===== src/rtl/cpu_pkg.sv =====
// Shared datapath constants for the single-cycle CPU: data/address widths,
// named architectural register indices and small register-index helpers.
package cpu_pkg;

   localparam int unsigned DATA_W     = 32;
   localparam int unsigned REG_ADDR_W = 5;
   localparam int unsigned REG_DEPTH  = 2 ** REG_ADDR_W;

   // Named architectural registers (MIPS-style conventions)
   localparam logic [REG_ADDR_W-1:0] REG_ZERO = 5'd0;
   localparam logic [REG_ADDR_W-1:0] REG_AT   = 5'd1;
   localparam logic [REG_ADDR_W-1:0] REG_V0   = 5'd2;
   localparam logic [REG_ADDR_W-1:0] REG_V1   = 5'd3;
   localparam logic [REG_ADDR_W-1:0] REG_A0   = 5'd4;
   localparam logic [REG_ADDR_W-1:0] REG_T0   = 5'd8;
   localparam logic [REG_ADDR_W-1:0] REG_S0   = 5'd16;
   localparam logic [REG_ADDR_W-1:0] REG_GP   = 5'd28;
   localparam logic [REG_ADDR_W-1:0] REG_SP   = 5'd29;
   localparam logic [REG_ADDR_W-1:0] REG_FP   = 5'd30;
   localparam logic [REG_ADDR_W-1:0] REG_RA   = 5'd31;

   // Read-port forwarding mode
   typedef enum logic {
      BYPASS_OFF = 1'b0,
      BYPASS_ON  = 1'b1
   } bypass_mode_e;

   // True when the register index names the hardwired-zero register
   function automatic logic is_zero_reg(input logic [REG_ADDR_W-1:0] addr);
      return (addr == REG_ZERO);
   endfunction

endpackage


===== src/rtl/reg_read_port.sv =====
// One asynchronous register-file read port: selects the addressed entry,
// forces register 0 to zero and optionally forwards the in-flight write data.
module reg_read_port
   import cpu_pkg::*;
#(
   parameter int unsigned DATA_W = cpu_pkg::DATA_W,
   parameter int unsigned ADDR_W = cpu_pkg::REG_ADDR_W,
   parameter int unsigned BYPASS = 1
) (
   input  logic [ADDR_W-1:0]                      i_addr,
   input  logic [(2**ADDR_W)-1:0][DATA_W-1:0]     i_regs,
   input  logic                                   i_wr_en,
   input  logic [ADDR_W-1:0]                      i_wr_addr,
   input  logic [DATA_W-1:0]                      i_wr_data,
   output logic [DATA_W-1:0]                      o_data
);

   logic              w_addr_zero;
   logic              w_bypass_hit;
   logic [DATA_W-1:0] w_stored;

   // Decode: stored value of the addressed entry and the forwarding condition
   always_comb begin
      w_addr_zero  = (i_addr == '0);
      w_stored     = i_regs[i_addr];
      w_bypass_hit = (BYPASS != 0) && i_wr_en && (i_wr_addr != '0)
                     && (i_wr_addr == i_addr);
   end

   // Output mux: forwarded write data wins, then zero-forcing, then storage
   always_comb begin
      o_data = '0;
      if (w_bypass_hit) begin
         o_data = i_wr_data;
      end else if (w_addr_zero) begin
         o_data = '0;
      end else begin
         o_data = w_stored;
      end
   end

endmodule


===== src/rtl/reg_file.sv =====
// 32-entry general-purpose register file: two asynchronous read ports
// (rs, rt), one synchronous write port, register 0 hardwired to zero.
module reg_file
   import cpu_pkg::*;
#(
   parameter int unsigned DATA_W = cpu_pkg::DATA_W,
   parameter int unsigned ADDR_W = cpu_pkg::REG_ADDR_W,
   parameter int unsigned BYPASS = 1
) (
   input  logic              clk,
   input  logic              rst_n,
   input  logic [ADDR_W-1:0] rs_addr,
   input  logic [ADDR_W-1:0] rt_addr,
   output logic [DATA_W-1:0] rd_data1,
   output logic [DATA_W-1:0] rd_data2,
   input  logic              wr_en,
   input  logic [ADDR_W-1:0] wr_addr,
   input  logic [DATA_W-1:0] wr_data
);

   localparam int unsigned DEPTH = 2 ** ADDR_W;

   // r0 has no storage; only r1..r(DEPTH-1) are flops
   logic [DATA_W-1:0]             r_regs [1:DEPTH-1];
   logic [DEPTH-1:0][DATA_W-1:0]  w_regs;
   logic                          w_wr_commit;

   // A write commits only when enabled and not aimed at the zero register
   always_comb begin
      w_wr_commit = wr_en && (wr_addr != '0);
   end

   // Storage: asynchronous clear of all entries, then one write per edge
   always_ff @(posedge clk or negedge rst_n) begin
      if (!rst_n) begin
         for (int unsigned i = 1; i < DEPTH; i++) begin
            r_regs[i] <= '0;
         end
      end else begin
         for (int unsigned i = 1; i < DEPTH; i++) begin
            if (w_wr_commit && (wr_addr == ADDR_W'(i))) begin
               r_regs[i] <= wr_data;
            end
         end
      end
   end

   // Present the storage as a flat vector for the read ports; entry 0 is zero
   always_comb begin
      w_regs[0] = '0;
      for (int unsigned i = 1; i < DEPTH; i++) begin
         w_regs[i] = r_regs[i];
      end
   end

   reg_read_port #(
      .DATA_W (DATA_W),
      .ADDR_W (ADDR_W),
      .BYPASS (BYPASS)
   ) u_rs_port (
      .i_addr    (rs_addr),
      .i_regs    (w_regs),
      .i_wr_en   (wr_en),
      .i_wr_addr (wr_addr),
      .i_wr_data (wr_data),
      .o_data    (rd_data1)
   );

   reg_read_port #(
      .DATA_W (DATA_W),
      .ADDR_W (ADDR_W),
      .BYPASS (BYPASS)
   ) u_rt_port (
      .i_addr    (rt_addr),
      .i_regs    (w_regs),
      .i_wr_en   (wr_en),
      .i_wr_addr (wr_addr),
      .i_wr_data (wr_data),
      .o_data    (rd_data2)
   );

endmodule

===== config.mk =====
export PLATFORM = ihp-sg13g2
export DESIGN_NAME = reg_file
export DESIGN_NICKNAME = d
export VERILOG_FILES = /design/src/rtl/cpu_pkg.sv /design/src/rtl/reg_read_port.sv /design/src/rtl/reg_file.sv
export SDC_FILE = /design/constraint.sdc
export NUM_CORES = 2
export LEC_CHECK = 0
export BUFFER_PORTS_ARGS = -buffer_cell sg13g2_buf_1
export CORE_UTILIZATION = 30
export CTS_BUF_LIST = sg13g2_buf_16
export DETAILED_ROUTE_END_ITERATION = 8
export PLACE_DENSITY = 0.56
export SLEW_MARGIN = 20
export SYNTH_ARGS = -nofsm -noshare
export SYNTH_HDL_FRONTEND = slang
export SYNTH_SLANG_ARGS = --single-unit

===== constraint.sdc =====
create_clock -name clk -period 1.5 [get_ports clk]
set_input_delay 0.15 -clock clk [delete_from_list [all_inputs] [get_ports clk]]
set_output_delay 0.15 -clock clk [all_outputs]
set_load 0.01 [all_outputs]

==> results.ini <==
[worst_setup_path]
crit_buf_inv=2
worstPathRequired_ps=1350
crit_arrival_ps=1690
crit_slowest_cell=nand4_1
cp_top_family=simple AND/OR/NAND/NOR gates
criticalPathCategory=flip-flop to output port
crit_chain=mux2_1 -> a221oi_1 -> nor2_1 -> o21ai_1 -> nand4_1 -> buf_2 -> mux2_1 -> buf_2
cpPeakStageDelay_ps=330
crit_fanout=3
cp-end-kind=output port
start_kind=flip-flop

[die]
taps=0
coreArea_mm2=0.337
die_height_um=618
fp.dieW_um=618
rows=153
initial_core_util_pct=30.3
io-pin-count=114
die-area_mm2=0.382

[sta]
fmax_mhz=542
rsz0062_at_grt=true
period_needed_ps=1840
fin_skew_ps=0
drv_fanout=1
fin_ws_ps=-345
relSlewSlack_pct=84.8
hold_slack_ps=170
tightest_slew_ps=382
period_share_pct=123
drv_slew=0
fin_tns_setup_ps=-10050
hold_viol=0
setup_viol=64

[cts]
clockBufferDepth=4
htree_num_levels=5
cts.sinks=992
insertion_delay_ps=430
clkTransAtPathRegs_ps=20
cts_buffers=173
cts_root_buffer=buf_16
cts_tree=done

[placement]
dp_hpwl_um=230000
placed_area_mm2=0.114
io_buffer_count=113
pre_cts_slack_ps=-656
gp_congestion=0.484

[logic_synthesis]
synthCells=4168
seq_area_frac_synth_pct=47.6
ys_warn_count=1
synth_nets=4218
synth-main-ff-cell=dfrbpq_1
ys_ff_latch=992
synth_cell_type_count=39
syn-cell-area_mm2=0.102
avgSynthCellArea_um2=24.5

[detailed_routing]
wl_metal4_um=11600
drt-total-wl_um=301000
first_pass_iters=5
drt_iter0_drc=2843
antenna_left=0
vias_per_cell=7.62
routed-wl-metal3_um=145000
wl_per_cell_um=55.7
drt-metal2-wl_um=144000
drc_errors=0
vias=41210

[outcome]
violations=fanout limit, setup timing
status=finished, violations left

[global_route]
grt.metal2_usage_pct=22.0
metal4_usage_pct=0.433
overflow=0
grt_pass1_vias=42801
busiest_layer=Metal2
grt_max_degree=17
grt_usage_pct=9.86
grt_pass1_wl_um=411000
gr-usage-metal3_pct=17.4
antenna_found_initial=0

[finish]
largest_registers=r_regs x992
fin_area_mm2=0.126
area_growth_pct=23.0
regMostFlops=r_regs
n_antenna_cell=0
nets=5456
largest_reg_flops=992
drive_above_1_share_pct=26.1
layout_commonest_cell=mux2_1
layout_common_cells=mux2_1 (1127), dfrbpq_1 (737), buf_1 (662)

[power_and_ir_drop]
power_density_mw_per_mm2=666
p_leak_nw=14400
irDropWorstVdd_mv=14.5

[job]
maxCapViolations=0

[min_path]
holdCritPathClass=input port to flip-flop

==> synth_stat cells (15+ instances only) <==
cell type	n	share of area (%)
a21o_1	23	0.29
a21oi_1	40	0.36
a221oi_1	99	1.4
a22oi_1	164	1.7
and2_1	15	0.13
buf_1	130	0.92
buf_2	57	0.51
buf_4	129	1.8
buf_8	193	4.5
dfrbpq_1	992	48
inv_1	19	0.10
mux2_1	1136	20
mux4_1	354	13
nand2_1	123	0.87
nand2b_1	164	1.5
nand3_1	55	0.49
nand4_1	35	0.37
nor2_1	83	0.59
nor2b_1	21	0.19
nor3_1	27	0.24
o21ai_1	227	2.0
or2_1	23	0.20
==> final cells by class <==
type	instances	area, um^2
fillers	20032	211000
clock buffers	177	8030
flip-flops and latches	992	49100
inverters	23	138
multi-input cells	2641	45700
repair buffers	1575	22700
==> worst paths after layout <==
check / startpoint / slack (ps) / to / cells past startpoint
max: r_regs[877]$_DFFE_PN0P_ / -340 / rd_data1[13] / 8
min: wr_data[10] / 170 / r_regs[778]$_DFFE_PN0P_ / 3
max reg2reg: r_regs[847]$_DFFE_PN0P_ / 880 / r_regs[847]$_DFFE_PN0P_ / 4
min reg2reg: r_regs[878]$_DFFE_PN0P_ / 300 / r_regs[878]$_DFFE_PN0P_ / 2
max in group asynchronous: rst_n / 770 / r_regs[65]$_DFFE_PN0P_ / 6
min in group asynchronous: rst_n / 180 / r_regs[93]$_DFFE_PN0P_ / 3
==> tightest hold or removal path, delay by kind of cell <==
family | cells | cell delay [ps]
muxes | 1 | 140
buffers and inverters | 2 | 270
==> routing by layer <==
metal	vias up	share of wire (%)
Metal5	-	0.13
Metal4	27	3.8
Metal3	1273	48
Metal2	20592	48
Metal1	19318	-
==> through the flow <==
stage	total power [mW]	cells	utilization, %
floorplan	52.2	4168	-
global placement	56.5	5093	33.9
detailed placement	56.6	5096	33.9
CTS	83.2	5374	37.1
global route	85.7	5408	37.3
finish	83.7	5408	37.3
==> power by group <==
group	total, mW	internal [mW]	switching (mW)
sequential	45.5	42.8	2.69
clock	26.0	17.2	8.84
combinational	12.1	7.38	4.75
==> cell families (layout without fill, tap and decap cells) <==
family | Yosys count | after routing | share of synthesized area (%)
mux | 1490 | 1490 | 33.4
simple gates | 588 | 588 | 5.07
compound gates | 553 | 553 | 5.81
flops | 992 | 992 | 47.6
xor+xnor | 10 | 10 | 0.142
buf+inv | 535 | 1775 | 7.99
==> what timing repair did <==
item,CTS,global route
hold endpoints to repair,78,8
hold buffers,20,1
gates cloned,0,0
resized for setup,433,106
pin swaps,172,121
endpoints found under the setup margin,64,64
setup buffers,94,38
(Power assumes the default switching activity.)
